==> src/rtl/axi_slv_arbiter_pkg.sv <==
// rtl/axi_slv_arbiter_pkg.sv - shared frame layout and arbiter state encodings
// Purpose: frame field offsets, frame type and FSM state encodings shared by the
//          arbiter, its output register and the AXI channel stages.
// Ports:   none (package).
package axi_slv_arbiter_pkg;

  localparam int FRAME_WIDTH = 97;

  localparam int LEN_MSB  = 96;
  localparam int LEN_LSB  = 89;
  localparam int EOF_BIT  = 88;
  localparam int SOF_BIT  = 87;
  localparam int WR_BIT   = 86;
  localparam int DATA_MSB = 85;
  localparam int DATA_LSB = 22;
  localparam int ADDR_MSB = 21;
  localparam int ADDR_LSB = 0;

  typedef logic [FRAME_WIDTH-1:0] frame_t;

  typedef enum logic [1:0] {
    IDLE = 2'd0,
    WGNT = 2'd1,
    RGNT = 2'd2
  } arb_state_e;

endpackage

==> src/rtl/axi_slv_arbiter_if.sv <==
// rtl/axi_slv_arbiter_if.sv - frame handshake bundle between AXI stages, arbiter and memory controller
// Purpose: groups the write/read frame inputs, the memory-controller frame output
//          and the sticky error flag.
// Ports:   slave  - arbiter side (consumes w/r frames, produces arb2mc frame + error)
//          master - environment side (produces w/r frames, consumes arb2mc frame)
interface axi_slv_arbiter_if;
  import axi_slv_arbiter_pkg::*;

  logic   axi2arb_wframe_valid;
  logic   axi2arb_wframe_ready;
  frame_t axi2arb_wframe_data;

  logic   axi2arb_rframe_valid;
  logic   axi2arb_rframe_ready;
  frame_t axi2arb_rframe_data;

  logic   arb2mc_frame_valid;
  logic   arb2mc_frame_ready;
  frame_t arb2mc_frame_data;

  logic   arb_frame_err;

  modport slave (
    input  axi2arb_wframe_valid, axi2arb_wframe_data,
    output axi2arb_wframe_ready,
    input  axi2arb_rframe_valid, axi2arb_rframe_data,
    output axi2arb_rframe_ready,
    output arb2mc_frame_valid, arb2mc_frame_data,
    input  arb2mc_frame_ready,
    output arb_frame_err
  );

  modport master (
    output axi2arb_wframe_valid, axi2arb_wframe_data,
    input  axi2arb_wframe_ready,
    output axi2arb_rframe_valid, axi2arb_rframe_data,
    input  axi2arb_rframe_ready,
    input  arb2mc_frame_valid, arb2mc_frame_data,
    output arb2mc_frame_ready,
    input  arb_frame_err
  );

endinterface

==> src/rtl/axi_frame_reg.sv <==
// rtl/axi_frame_reg.sv - one-entry valid/ready pipeline register
// Purpose: registers one beat; accepts a new beat whenever empty or being drained
//          in the same cycle, so full throughput is kept with a single entry.
// Ports:   clk, rst_n                      - clock, async active-low reset
//          in_valid/in_ready/in_data       - upstream beat
//          out_valid/out_ready/out_data    - downstream beat (registered)
module axi_frame_reg
  import axi_slv_arbiter_pkg::*;
#(
  parameter int WIDTH = FRAME_WIDTH
) (
  input  logic             clk,
  input  logic             rst_n,
  input  logic             in_valid,
  output logic             in_ready,
  input  logic [WIDTH-1:0] in_data,
  output logic             out_valid,
  input  logic             out_ready,
  output logic [WIDTH-1:0] out_data
);

  logic             valid_q, valid_d;
  logic [WIDTH-1:0] data_q, data_d;

  // Ready looks only at our own state and the downstream ready, never at in_data.
  assign in_ready  = !valid_q || out_ready;
  assign out_valid = valid_q;
  assign out_data  = data_q;

  always_comb begin
    valid_d = valid_q;
    data_d  = data_q;
    if (in_valid && in_ready) begin
      // Load wins over unload: a simultaneous drain and refill stays valid.
      valid_d = 1'b1;
      data_d  = in_data;
    end else if (out_ready) begin
      valid_d = 1'b0;
    end
  end

  always_ff @(posedge clk or negedge rst_n) begin
    if (!rst_n) begin
      valid_q <= 1'b0;
      data_q  <= '0;
    end else begin
      valid_q <= valid_d;
      data_q  <= data_d;
    end
  end

endmodule

==> src/rtl/axi_slv_arbiter.sv <==
// rtl/axi_slv_arbiter.sv - round-robin frame arbiter from AXI write/read stages to the memory controller
// Purpose: grants one source per frame (first granted beat through the eof beat),
//          alternating between write and read on contention, and forwards granted
//          beats unmodified through a one-entry output register. Flags frames that
//          run past MAX_BEATS without eof.
// Ports:   clk, rst_n - clock, async active-low reset
//          bus        - axi_slv_arbiter_if.slave: w/r frame inputs, arb2mc output, error flag
module axi_slv_arbiter
  import axi_slv_arbiter_pkg::*;
#(
  parameter int MAX_BEATS = 64,
  parameter bit RD_FIRST  = 1'b0
) (
  input  logic               clk,
  input  logic               rst_n,
  axi_slv_arbiter_if.slave   bus
);

  localparam logic [6:0] MAX_CNT = 7'(MAX_BEATS);
  // last_rd_q names the source granted last; on contention the other one wins,
  // so the reset value is the opposite of the source that should go first.
  localparam logic LAST_RD_RST = !RD_FIRST;

  arb_state_e state_q, state_d;
  logic       last_rd_q, last_rd_d;
  logic [6:0] cnt_q, cnt_d;
  logic       err_q, err_d;

  logic   reg_in_ready;
  logic   reg_in_valid;
  logic   w_hs, r_hs, hs;
  frame_t sel_data;

  assign bus.axi2arb_wframe_ready = (state_q == WGNT) && reg_in_ready;
  assign bus.axi2arb_rframe_ready = (state_q == RGNT) && reg_in_ready;

  assign w_hs = bus.axi2arb_wframe_valid && bus.axi2arb_wframe_ready;
  assign r_hs = bus.axi2arb_rframe_valid && bus.axi2arb_rframe_ready;
  assign hs   = w_hs || r_hs;

  assign reg_in_valid = ((state_q == WGNT) && bus.axi2arb_wframe_valid) ||
                        ((state_q == RGNT) && bus.axi2arb_rframe_valid);
  assign sel_data     = (state_q == RGNT) ? bus.axi2arb_rframe_data
                                          : bus.axi2arb_wframe_data;

  assign bus.arb_frame_err = err_q;

  always_comb begin
    state_d   = state_q;
    last_rd_d = last_rd_q;
    cnt_d     = cnt_q;
    err_d     = err_q;
    case (state_q)
      IDLE: begin
        // Readies are 0 here, so every frame sees at least one idle bubble.
        cnt_d = '0;
        if (bus.axi2arb_wframe_valid && bus.axi2arb_rframe_valid) begin
          state_d = last_rd_q ? WGNT : RGNT;
        end else if (bus.axi2arb_wframe_valid) begin
          state_d = WGNT;
        end else if (bus.axi2arb_rframe_valid) begin
          state_d = RGNT;
        end
      end
      WGNT, RGNT: begin
        if (hs) begin
          cnt_d = cnt_q + 7'd1;
          // Error only; the grant is kept until the source finally sends eof.
          if ((cnt_q == MAX_CNT) && !sel_data[EOF_BIT]) begin
            err_d = 1'b1;
          end
          if (sel_data[EOF_BIT]) begin
            state_d   = IDLE;
            last_rd_d = (state_q == RGNT);
          end
        end
      end
      default: state_d = IDLE;
    endcase
  end

  always_ff @(posedge clk or negedge rst_n) begin
    if (!rst_n) begin
      state_q   <= IDLE;
      last_rd_q <= LAST_RD_RST;
      cnt_q     <= '0;
      err_q     <= 1'b0;
    end else begin
      state_q   <= state_d;
      last_rd_q <= last_rd_d;
      cnt_q     <= cnt_d;
      err_q     <= err_d;
    end
  end

  axi_frame_reg #(
    .WIDTH(FRAME_WIDTH)
  ) u_out_reg (
    .clk      (clk),
    .rst_n    (rst_n),
    .in_valid (reg_in_valid),
    .in_ready (reg_in_ready),
    .in_data  (sel_data),
    .out_valid(bus.arb2mc_frame_valid),
    .out_ready(bus.arb2mc_frame_ready),
    .out_data (bus.arb2mc_frame_data)
  );

endmodule
==> src/flat_wrapper.sv <==
// flat-port wrapper written by rule: the top's interface ports become plain ports
module axi_slv_arbiter_flat import axi_slv_arbiter_pkg::*;
#(
  parameter int MAX_BEATS = 64,
  parameter bit RD_FIRST  = 1'b0
)
  (clk, rst_n, bus_axi2arb_wframe_valid, bus_axi2arb_wframe_data, bus_axi2arb_wframe_ready, bus_axi2arb_rframe_valid, bus_axi2arb_rframe_data, bus_axi2arb_rframe_ready, bus_arb2mc_frame_valid, bus_arb2mc_frame_data, bus_arb2mc_frame_ready, bus_arb_frame_err);
  axi_slv_arbiter_if bus_i ();
  input  logic clk;
  input  logic rst_n;
  input wire logic [$bits(bus_i.axi2arb_wframe_valid)-1:0] bus_axi2arb_wframe_valid;
  input wire logic [$bits(bus_i.axi2arb_wframe_data)-1:0] bus_axi2arb_wframe_data;
  output wire logic [$bits(bus_i.axi2arb_wframe_ready)-1:0] bus_axi2arb_wframe_ready;
  input wire logic [$bits(bus_i.axi2arb_rframe_valid)-1:0] bus_axi2arb_rframe_valid;
  input wire logic [$bits(bus_i.axi2arb_rframe_data)-1:0] bus_axi2arb_rframe_data;
  output wire logic [$bits(bus_i.axi2arb_rframe_ready)-1:0] bus_axi2arb_rframe_ready;
  output wire logic [$bits(bus_i.arb2mc_frame_valid)-1:0] bus_arb2mc_frame_valid;
  output wire logic [$bits(bus_i.arb2mc_frame_data)-1:0] bus_arb2mc_frame_data;
  input wire logic [$bits(bus_i.arb2mc_frame_ready)-1:0] bus_arb2mc_frame_ready;
  output wire logic [$bits(bus_i.arb_frame_err)-1:0] bus_arb_frame_err;
  assign bus_i.axi2arb_wframe_valid = bus_axi2arb_wframe_valid;
  assign bus_i.axi2arb_wframe_data = bus_axi2arb_wframe_data;
  assign bus_axi2arb_wframe_ready = bus_i.axi2arb_wframe_ready;
  assign bus_i.axi2arb_rframe_valid = bus_axi2arb_rframe_valid;
  assign bus_i.axi2arb_rframe_data = bus_axi2arb_rframe_data;
  assign bus_axi2arb_rframe_ready = bus_i.axi2arb_rframe_ready;
  assign bus_arb2mc_frame_valid = bus_i.arb2mc_frame_valid;
  assign bus_arb2mc_frame_data = bus_i.arb2mc_frame_data;
  assign bus_i.arb2mc_frame_ready = bus_arb2mc_frame_ready;
  assign bus_arb_frame_err = bus_i.arb_frame_err;
  axi_slv_arbiter #(.MAX_BEATS(MAX_BEATS), .RD_FIRST(RD_FIRST)) u_core (.clk(clk), .rst_n(rst_n), .bus(bus_i));
endmodule
==> config.mk <==
export PLATFORM = asap7
export DESIGN_NAME = axi_slv_arbiter_flat
export DESIGN_NICKNAME = d
export VERILOG_FILES = /design/src/rtl/axi_slv_arbiter_pkg.sv /design/src/rtl/axi_slv_arbiter_if.sv /design/src/rtl/axi_frame_reg.sv /design/src/rtl/axi_slv_arbiter.sv /design/src/flat_wrapper.sv
export SDC_FILE = /design/constraint.sdc
export NUM_CORES = 1
export LEC_CHECK = 0
export BUFFER_PORTS_ARGS = -buffer_cell BUFx2_ASAP7_75t_R
export CORE_ASPECT_RATIO = 2
export CORE_MARGIN = 1.2
export CORE_UTILIZATION = 45
export CORNER = BC
export CTS_CLUSTER_DIAMETER = 25
export DETAILED_ROUTE_END_ITERATION = 8
export PLACE_DENSITY_LB_ADDON = 0.05
export SETUP_SLACK_MARGIN = 50.0
export SYNTH_ARGS = -nofsm -noshare
export SYNTH_HDL_FRONTEND = slang
export SYNTH_SLANG_ARGS = --single-unit
==> constraint.sdc <==
# times in ps, capacitances in fF
create_clock -name clk -period 210 [get_ports clk]
set_clock_uncertainty 15 [all_clocks]
set_input_delay 31.5 -clock clk [delete_from_list [all_inputs] [get_ports clk]]
set_output_delay 31.5 -clock clk [all_outputs]
set_load 2 [all_outputs]
==> metrics.txt, run 1 <==
clock latency on the worst-skew pair 50 ps; synthesized cell area 90.7 sq um; synth cell count leaders 205 x INVx1, 109 x DFFASRHQNx1, 99 x AOI21x1, 99 x NAND2x1, 99 x OA211x2; Overflow after GRT 0; clock transition at the registers of the reported paths 23 ps; global-route wire length before repair 4480 um; Worst path slowest cell DFFASRHQNx1; worst path cell trace INVx2 > AND3x1 > OA21x2 > BUFx6f > BUFx6f > AND5x2 > AO21x2; Final Hold Viols 0; M4 Use GR 4.89%; CP top delay family flip-flops; gr usage total 12.5%; FF/Latch Area 41.3 sq um; Slew headroom 80.2%; Syn Area/Cell 0.130 sq um; DP HPWL 1890 um; Worst EP required 233 ps; GR Util M2 22.6%; min Tclk post-route 211 ps; Post-synth ARST share 100%; # H-tree levels 3; CTS tree built; Core Area 197 sq um; GP Congestion 0.574; starting density of the core 46.0%; largest net degree at the start of global routing 39; final net count 1656; Port Buffers 299; Place WS 1.99 ps; total CTS buffers 9; peak-usage layer in the global routing report M3; # diodes 0; via count 9309; crit-path max FO 6; status finished, violations left; Power, Total 0.00617 W; Min Hold Slack 1.22 ps; number of global-route vias before repair 9087; Yosys top cell by area DFFASRHQNx1; Arrival @ worst endpoint 233 ps; Avg WL per Cell 1.83 um; most frequently used flop master after synthesis DFFASRHQNx1; final wirelength 2950 um; FILL cells 961; Mapped Cells 698; Synth-to-Final Area Change 72.4%; failing checks negative setup slack; area fraction of the dominant cell type after synthesis 45.6%; Ports 300; final-report setup violation count 1; clk sinks 109; crit start category flop; Setup Crit Path Kind reg2reg; Top cell by count, worst path BUFx6f; DR iter-0 viols 146; Max Cap Viol 0; RSZ-0062 raised after global routing true; area occupied by multi-input gates 37.0 sq um; register area share after synthesis 45.6%; Residual DRC 0; CP max stage delay 51 ps; Synth Register Bits 109; share of cells above drive strength 1 55.9%; Critical path buffers and inverters 3; antenna-violating nets left 0; Power Density 39500 mW/mm^2; worst slew pin tran 63.4 ps; Tcrit/Tclk final 100%; Leakage Power 88.6 nW; worst vdd ir 13300 uV; HP Class in2reg; final worst slack -0.552 ps; router iterations before antenna repair 4; Die X 12.4 um; Root Buffer BUFx4; Yosys warnings 1; num rows 73; max-slew violation count 0; Layout Cells excl Fill 1605; top-count cell post-synth INVx1; Max Fclk 4750 MHz; chip height 22.5 um; Max clock buf depth 2; M3 global-route usage 28.0%; Netlist cell types 26; dpl cells 1240; synth top area cells DFFASRHQNx1 46%, AOI21x1 13%, OA211x2 13%; die area 280 sq um; post-DR vias/cell 5.80; endpoint class of the critical path flop
worst reg2reg max path, stage delays in order, from the launching register on:
cell and delay [ps]:
DFFASRHQNx1 51, INVx2 14, AND3x1 23, OA21x2 25, BUFx6f 20, BUFx6f 14
AND5x2 22, AO21x2 15
layout by cell type (no fill, tap or decap), types with 3 or more instances in the layout:
master / n
BUFx4f: 7
TIEHIx1: 109
BUFx12f: 12
AND2x4: 3
INVx1: 202
BUFx3: 230
AND3x1: 8
AO221x1: 4
OA211x2: 99
AOI21x1: 99
BUFx12: 3
BUFx4: 9
OA21x2: 4
DFFASRHQNx1: 109
NAND2x1: 97
AND2x2: 3
NOR2x1: 4
INVx2: 3
BUFx6f: 24
BUFx2: 405
AO21x1: 4
through the flow:
step                      instance area, sq um  TNS, ps  utilization [%]
after floorplan                           95.8        0                -
after global placement                     122        0             61.7
after detailed placement                   122        0             61.7
after CTS                                  153        0             77.6
after global routing                       156     -126             79.4
final                                      156   -0.552             79.4
report_power, final:
part	internal (W)	total (W)	leakage (nW)	switching, W
logic	0.00224	0.00412	73.9	0.00188
clock network	0.000221	0.000465	1.52	0.000244
registers	0.00135	0.00158	13.2	0.000229
total	0.00382	0.00617	88.6	0.00235
sequential cells by signal, indices dropped and copies added (netlist names):
signal and count:
u_core.cnt_q 7, u_core.u_out_reg.out_valid 1, u_core.last_rd_q 1, u_core.bus.arb_frame_err 1, u_core.state_q 2, u_core.u_out_reg.out_data 97
cells by family after synthesis:
logic type	synth area share, %
other cells	0.0482
flops	45.6
compound gates	27.3
xor+xnor	0.177
simple gates	12.2
buf+inv	14.7
timing repair:
action | 4_1_cts | 5_1_grt
setup endpoints to repair | 210 | 210
setup buffers | 97 | 28
hold buffers | 201 | 5
resized for setup | 155 | 14
cloned | 18 | 3
pin swaps | 6 | 6
hold endpoints to repair | 109 | 5
path summary, 6_finish.rpt:
kind                                                 end  slack (ps)                     startpoint  cells past startpoint
max in group asynchronous               u_core.last_rd_q         134                          rst_n                      4
setup / recovery                u_core.bus.arb_frame_err        -0.6              u_core.state_q[1]                      7
min in group asynchronous  u_core.u_out_reg.out_data[77]          10                          rst_n                      4
setup reg to reg                u_core.bus.arb_frame_err        -0.6              u_core.state_q[1]                      7
hold reg to reg            u_core.u_out_reg.out_data[47]          25  u_core.u_out_reg.out_data[47]                      1
hold / removal             u_core.u_out_reg.out_data[25]           1    bus_axi2arb_wframe_data[25]                      5
routing by layer:
| metal | up-vias | wire length, um |
|---|---|---|
| M7 | - | 0 |
| M6 | 0 | 0 |
| M5 | 0 | 169 |
| M4 | 155 | 330 |
| M3 | 665 | 1590 |
| M2 | 4895 | 860 |
| M1 | 3594 | - |
layout make-up:
cell class / instances / share of cell area (%)
clock buffers: 13 / 1.15
inverters: 205 / 5.76
multi-input cells: 342 / 23.6
flip-flops and latches: 109 / 26.4
well taps: 146 / 2.72
tie cells: 109 / 3.05
repair buffers: 681 / 37.2
No activity file was read; power rests on OpenSTA's default activity.
==> run 2: changes to the inputs <==
--- a/config.mk
+++ b/config.mk
@@ -6,9 +6,11 @@
 export NUM_CORES = 1
 export LEC_CHECK = 0
 export BUFFER_PORTS_ARGS = -buffer_cell BUFx2_ASAP7_75t_R
+export CELL_PAD_IN_SITES_DETAIL_PLACEMENT = 2
+export CELL_PAD_IN_SITES_GLOBAL_PLACEMENT = 2
 export CORE_ASPECT_RATIO = 2
 export CORE_MARGIN = 1.2
-export CORE_UTILIZATION = 45
+export CORE_UTILIZATION = 30
 export CORNER = BC
 export CTS_CLUSTER_DIAMETER = 25
 export DETAILED_ROUTE_END_ITERATION = 8
==> constraint.sdc (replaced) <==
# times in ps, capacitances in fF
create_clock -name clk -period 220 [get_ports clk]
set_clock_uncertainty 15 [all_clocks]
set_input_delay 33 -clock clk [delete_from_list [all_inputs] [get_ports clk]]
set_output_delay 33 -clock clk [all_outputs]
set_load 2 [all_outputs]
==> metrics.txt, run 2 (synthesis gave the netlist of run 1 again) <==
final net count 1491 (-10%); area occupied by multi-input gates 37.0 sq um (+0.16%); clock latency on the worst-skew pair 44 ps (-6 ps); router iterations before antenna repair 4 (unchanged); global-route wire length before repair 4690 um (+4.7%); total CTS buffers 9 (unchanged); Power Density 37500 mW/mm^2 (-4.9%); FILL cells 2197 (+130%); endpoint class of the critical path flop; Max Fclk 4740 MHz (-0.16%); DR iter-0 viols 87 (-40%); max-slew violation count 0 (unchanged); most frequent cells in the layout 405 x BUFx2, 203 x INVx1, 109 x DFFASRHQNx1, 109 x TIEHIx1; # diodes 0 (unchanged); largest net degree at the start of global routing 31 (-21%); min Tclk post-route 211 ps (+0.340 ps); Avg WL per Cell 2.21 um (+20%); Arrival @ worst endpoint 227 ps (-6 ps); crit start category flop; die area 397 sq um (+42%); # H-tree levels 3 (unchanged); final wirelength 3260 um (+11%); worst vdd ir 7130 uV (-46%); worst slew pin tran 60.3 ps (-3.15 ps); RSZ-0062 raised after global routing true; Power, Total 0.00534 W (-13%); commonest non-fill, non-tap cell in the layout BUFx2; Setup Crit Path Kind reg2reg; clk sinks 109 (unchanged); Min Hold Slack 1.07 ps (-0.145 ps); CTS tree built; chip height 27.0 um (+20%); Core Area 297 sq um (+51%); number of global-route vias before repair 8517 (-6.3%); num rows 90 (+23%); Tcrit/Tclk final 95.9% (-4.4 points); CP max stage delay 50 ps (-2 ps); post-DR vias/cell 5.71 (-1.5%); Synth-to-Final Area Change 56.9%; Port Buffers 299 (unchanged); Max clock buf depth 2 (unchanged); Overflow after GRT 0 (unchanged); Worst path slowest cell DFFASRHQNx1; worst path cell trace BUFx3 > AND3x2 > OA21x2 > BUFx12f > AND5x2 > AO21x2; GP Congestion 0.568 (-0.98%); Max Cap Viol 0 (unchanged); Final Hold Viols 0 (unchanged); Leakage Power 77.8 nW (-12%); Root Buffer BUFx8; starting density of the core 30.6% (-15 points); max reg flops 97 (unchanged); FF/Latch Area 41.3 sq um (unchanged); final-report setup violation count 0 (-1); share of cells above drive strength 1 50.4% (-5.5 points); HP Class in2reg; clock transition at the registers of the reported paths 16 ps (-7 ps); Worst EP required 236 ps (+4 ps); Slew headroom 81.2% (+0.98 points); gr usage total 9.60% (-2.9 points); Ports 300 (unchanged); DP HPWL 2260 um (+20%); setup TNS 0 ps (+0.552 ps); via count 8428 (-9.5%); antenna-violating nets left 0 (unchanged); crit-path max FO 8 (+2); Residual DRC 0 (unchanged); status finished clean; Die X 14.7 um (+18%)
## run 2: cell types whose count changed in the layout (fill, tap and decap cells not counted), sizes merged
| cell | before | now |
|---|---|---|
| BUF | 694 | 530 |
| AND2 | 8 | 7 |
| OA21 | 4 | 5 |
## run 2: final timing paths
| check | cells after the start | end | startpoint | slack [ps] |
|---|---|---|---|---|
| max in group asynchronous | 5 | u_core.u_out_reg.out_data[81] | rst_n | 131 |
| max reg2reg | 6 | u_core.bus.arb_frame_err | u_core.state_q[0] | 9 |
| min in group asynchronous | 4 | u_core.last_rd_q | rst_n | 10 |
| min | 4 | u_core.u_out_reg.out_data[62] | bus_axi2arb_rframe_data[62] | 1 |
| max | 6 | u_core.bus.arb_frame_err | u_core.state_q[0] | 9 |
| min reg2reg | 1 | u_core.u_out_reg.out_data[76] | u_core.u_out_reg.out_data[76] | 24 |
## run 2: repair_timing
item / 4_1_cts / 5_1_grt
hold buffers: 104 / 8
hold endpoints to repair: 100 / 8
resized for setup: 30 / 14
setup endpoints to repair: 111 / 154
pin swaps: 7 / 2
setup buffers: 14 / 46
gates cloned: 14 / 2
## run 2: per-layer routing
| metal | wire [um] | GRT usage [%] | vias to the layer above | share of wire (%) |
|---|---|---|---|---|
| M6 | 0 | 0 | 0 | 0 |
| M7 | 0 | 0 | - | 0 |
| M3 | 1670 | 20.9 | 436 | 51 |
| M5 | 166 | 3.62 | 0 | 5.1 |
| M2 | 1120 | 17.8 | 4596 | 34 |
| M4 | 301 | 4.39 | 130 | 9.2 |
| M1 | - | - | 3266 | - |
## run 2: layout make-up
type                            count  area share (%)
Tap cell                          180            3.69
Timing Repair Buffer              516            29.9
Multi-Input combinational cell    342            26.0
Inverter                          205            6.32
Sequential cell                   109            29.0
Tie cell                          109            3.35
Clock buffer                       14            1.73
## run 2: power by group
part	internal, W	switching (W)	leakage, nW
clock network	0.000293	0.000247	2.17
logic	0.00161	0.00164	62.4
registers	0.00130	0.000252	13.2
total	0.00320	0.00214	77.8
## run 2: critical path, delay by kind of cell (launching register included)
family	cells	cell delay [ps]
buf+inv	2	36
flops	1	50
simple gates	2	52
compound gates	2	44
## run 2: through the flow
| step | util [%] | setup WS [ps] | std cells | instance area (sq um) |
|---|---|---|---|---|
| 2_1_floorplan | - | 21.9 | 806 | 95.8 |
| 3_3_place_gp | 41.3 | 10.7 | 1273 | 123 |
| 3_5_place_dp | 41.3 | 6.93 | 1273 | 123 |
| 4_1_cts | 46.2 | 11.0 | 1419 | 137 |
| 5_1_grt | 48.0 | 5.89 | 1475 | 142 |
| 6_report | 48.0 | 9.11 | 1475 | 142 |
==> run 3: changes to the inputs <==
--- a/config.mk
+++ b/config.mk
@@ -5,12 +5,13 @@
 export SDC_FILE = /design/constraint.sdc
 export NUM_CORES = 1
 export LEC_CHECK = 0
+export ABC_AREA = 1
 export BUFFER_PORTS_ARGS = -buffer_cell BUFx2_ASAP7_75t_R
 export CELL_PAD_IN_SITES_DETAIL_PLACEMENT = 2
 export CELL_PAD_IN_SITES_GLOBAL_PLACEMENT = 2
 export CORE_ASPECT_RATIO = 2
 export CORE_MARGIN = 1.2
-export CORE_UTILIZATION = 30
+export CORE_UTILIZATION = 31
 export CORNER = BC
 export CTS_CLUSTER_DIAMETER = 25
 export DETAILED_ROUTE_END_ITERATION = 8
==> metrics.txt, run 3 <==
status finished, violations left; failing checks negative setup slack; Worst path slowest cell DFFASRHQNx1; final net count 1520 (+1.9%); post-DR vias/cell 5.79 (+1.3%); final-report setup violation count 2 (+2); register area share after synthesis 42.4% (-3.2 points); final worst slack -0.386 ps (-9.49 ps); Sequential Power Share 24.3% (-4.8 points); Slew headroom 57.9% (-23 points); Top cell by count, worst path BUFx6f; max-slew violation count 0 (unchanged); Leakage Power 88.9 nW (+14%); Net Sw Frac 38.6% (-1.5 points); Residual DRC 0 (unchanged); Port Buffers 299 (unchanged); worst path cell trace INVx3 > NAND2x2 > BUFx6f > BUFx6f > BUFx12f > AO21x1 > OA21x2; Worst EP required 235 ps (about the same); crit start category flop; Final Hold Viols 0 (unchanged); Synth Register Bits 109 (unchanged); router iterations before antenna repair 4 (unchanged); Synth-to-Final Area Change 55.0%; Core Area 310 sq um (+4.5%); share of cells above drive strength 1 55.8% (+5.4 points); clock transition at the registers of the reported paths 15 ps (-2 ps); area fraction of the dominant cell type after synthesis 42.4% (-3.2 points); Post-DP Area 129 sq um (+5.2%); Comb pwr share 67.2% (+6.4 points); final instance area 151 sq um (+6.2%); global-route wire length before repair 4920 um (+4.8%); # diodes 0 (unchanged); Max Cap Viol 0 (unchanged); antenna-violating nets left 0 (unchanged); HP Class in2reg; Layout Cells excl Fill 1508 (+2.2%); total CTS buffers 9 (unchanged); clk sinks 109 (unchanged); Ports 300 (unchanged); Max Fclk 4540 MHz (-4.3%); Power, Total 0.00636 W (+19%); crit-path max FO 27 (+19); Overflow after GRT 0 (unchanged); via count 8726 (+3.5%); worst vdd ir 8990 uV (+26%); CTS tree built; Avg WL per Cell 2.18 um (-1.2%); Yosys top cell by area DFFASRHQNx1; number of global-route vias before repair 8890 (+4.4%); Post-synth ARST share 100% (unchanged); CP top delay family buffers and inverters; RSZ-0062 raised after global routing true; Place WS -6.73 ps (-13.7 ps); synth cell count leaders 109 x DFFASRHQNx1, 107 x INVx1, 98 x AND3x1; Syn Area/Cell 0.135 sq um (+4.0%); most frequent cells in the layout 367 x BUFx2, 121 x BUFx3, 109 x DFFASRHQNx1, 109 x TIEHIx1, 105 x INVx1; Die X 14.9 um (+1.7%); top-count cell post-synth DFFASRHQNx1; GP Congestion 0.564 (-0.67%); final wirelength 3290 um (+1.0%); largest net degree at the start of global routing 97 (+210%); # H-tree levels 3 (unchanged); max reg flops 97 (unchanged); gr usage total 9.48% (-0.11 points); dpl cells 1303 (+2.4%); Max clock buf depth 2 (unchanged); Root Buffer BUFx8; clock latency on the worst-skew pair 44 ps (about the same); Min Hold Slack 3.15 ps (+2.08 ps); most frequently used flop master after synthesis DFFASRHQNx1; Netlist cell types 27 (+3.8%); Critical path buffers and inverters 4 (+2); CP max stage delay 56 ps (+6 ps); die area 411 sq um (+3.5%); Arrival @ worst endpoint 236 ps (+8 ps); commonest non-fill, non-tap cell in the layout BUFx2; starting density of the core 31.5% (+0.89 points); Power Density 42100 mW/mm^2 (+12%); Clk pwr share 8.5% (-1.6 points); Mapped Cells 722 (+3.4%); Psw 0.00246 W (+15%); Tcrit/Tclk final 100% (+4.3 points); min Tclk post-route 220 ps (+9.49 ps); synthesized cell area 97.5 sq um (+7.5%); Yosys warnings 1 (unchanged); internal power 0.00391 W (+22%); endpoint class of the critical path flop; DP HPWL 2420 um (+7.2%); chip height 27.5 um (+1.8%); num rows 92 (+2.2%); DR iter-0 viols 178 (+100%); Setup Crit Path Kind reg2reg; worst slew pin tran 135 ps (+74.5 ps); synth top area cells DFFASRHQNx1 42%, OA21x2 10%, NAND2x2 9.1%
run 3: cell types whose count changed in the layout (fill, tap and decap cells not counted), sizes merged, moves of 18 or more:
cell | before | now
AO21 | 5 | 97
AND3 | 8 | 98
OA21 | 5 | 97
OA211 | 99 | 0
AOI21 | 99 | 2
INV | 205 | 110
BUF | 530 | 548
run 3: final cells by class:
class,instances,area (sq um)
Clock buffer,14,2.46
Fill cell,2235,159
Inverter,110,4.99
Multi-Input combinational cell,448,46.7
Sequential cell,109,41.3
Tap cell,184,5.37
Tie cell,109,4.77
Timing Repair Buffer,534,45.6
run 3: layer usage:
layer	share of wire, %	wire length, um	up-vias	track usage (%)
M7	0	0	-	0
M6	0	0	0	0
M5	3.7	123	0	3.00
M4	9.9	327	107	4.76
M3	50	1650	462	19.8
M2	36	1190	4749	18.7
M1	-	-	3408	-
run 3: logic make-up after synthesis:
| group | share of synthesized area [%] |
|---|---|
| flops | 42.4 |
| xor+xnor | 0.164 |
| buf+inv | 11.0 |
| compound gates | 20.7 |
| other cells | 0.0449 |
| simple gates | 25.7 |
run 3: per-stage QoR:
step / setup TNS [ps] / util, %
final: -0.447 / 48.8
after global routing: -118 / 48.8
after CTS: 0 / 46.9
after detailed placement: -84.9 / 41.6
after global placement: -7.83 / 41.6
after floorplan: 0 / -
run 3: path summary, 6_finish.rpt:
path / startpoint / endpoint / cells past startpoint / slack, ps
worst max-delay path: u_core.state_q[1] / u_core.u_out_reg.out_data[2] / 7 / -0.4
worst min register to register: u_core.cnt_q[1] / u_core.cnt_q[1] / 1 / 25
worst min-delay path: bus_axi2arb_wframe_data[19] / u_core.u_out_reg.out_data[19] / 3 / 3
min in group asynchronous: rst_n / u_core.u_out_reg.out_data[76] / 3 / 8
max in group asynchronous: rst_n / u_core.last_rd_q / 3 / 154
worst max register to register: u_core.state_q[1] / u_core.u_out_reg.out_data[2] / 7 / -0.4
run 3: power groups by stage:
stage / clock [W] / combinational (W) / sequential (W)
after detailed placement: 0 / 0.00334 / 0.00169
after global routing: 0.000575 / 0.00449 / 0.00157
after floorplan: 0 / 0.00258 / 0.00164
after global placement: 0 / 0.00332 / 0.00168
after CTS: 0.000555 / 0.00403 / 0.00158
final: 0.000541 / 0.00428 / 0.00155
run 3: tightest hold or removal path, delay by kind of cell:
family,cells,cell delay (ps)
buffers and inverters,1,10
AOI/OAI and AO/OA,2,31
run 3: what timing repair did:
action,4_1_cts,5_1_grt
hold endpoints to repair,70,22
endpoints found under the setup margin,172,146
cloned,5,4
setup buffers,66,30
gates resized for setup,68,26
pin swaps,7,19
hold buffers,64,22
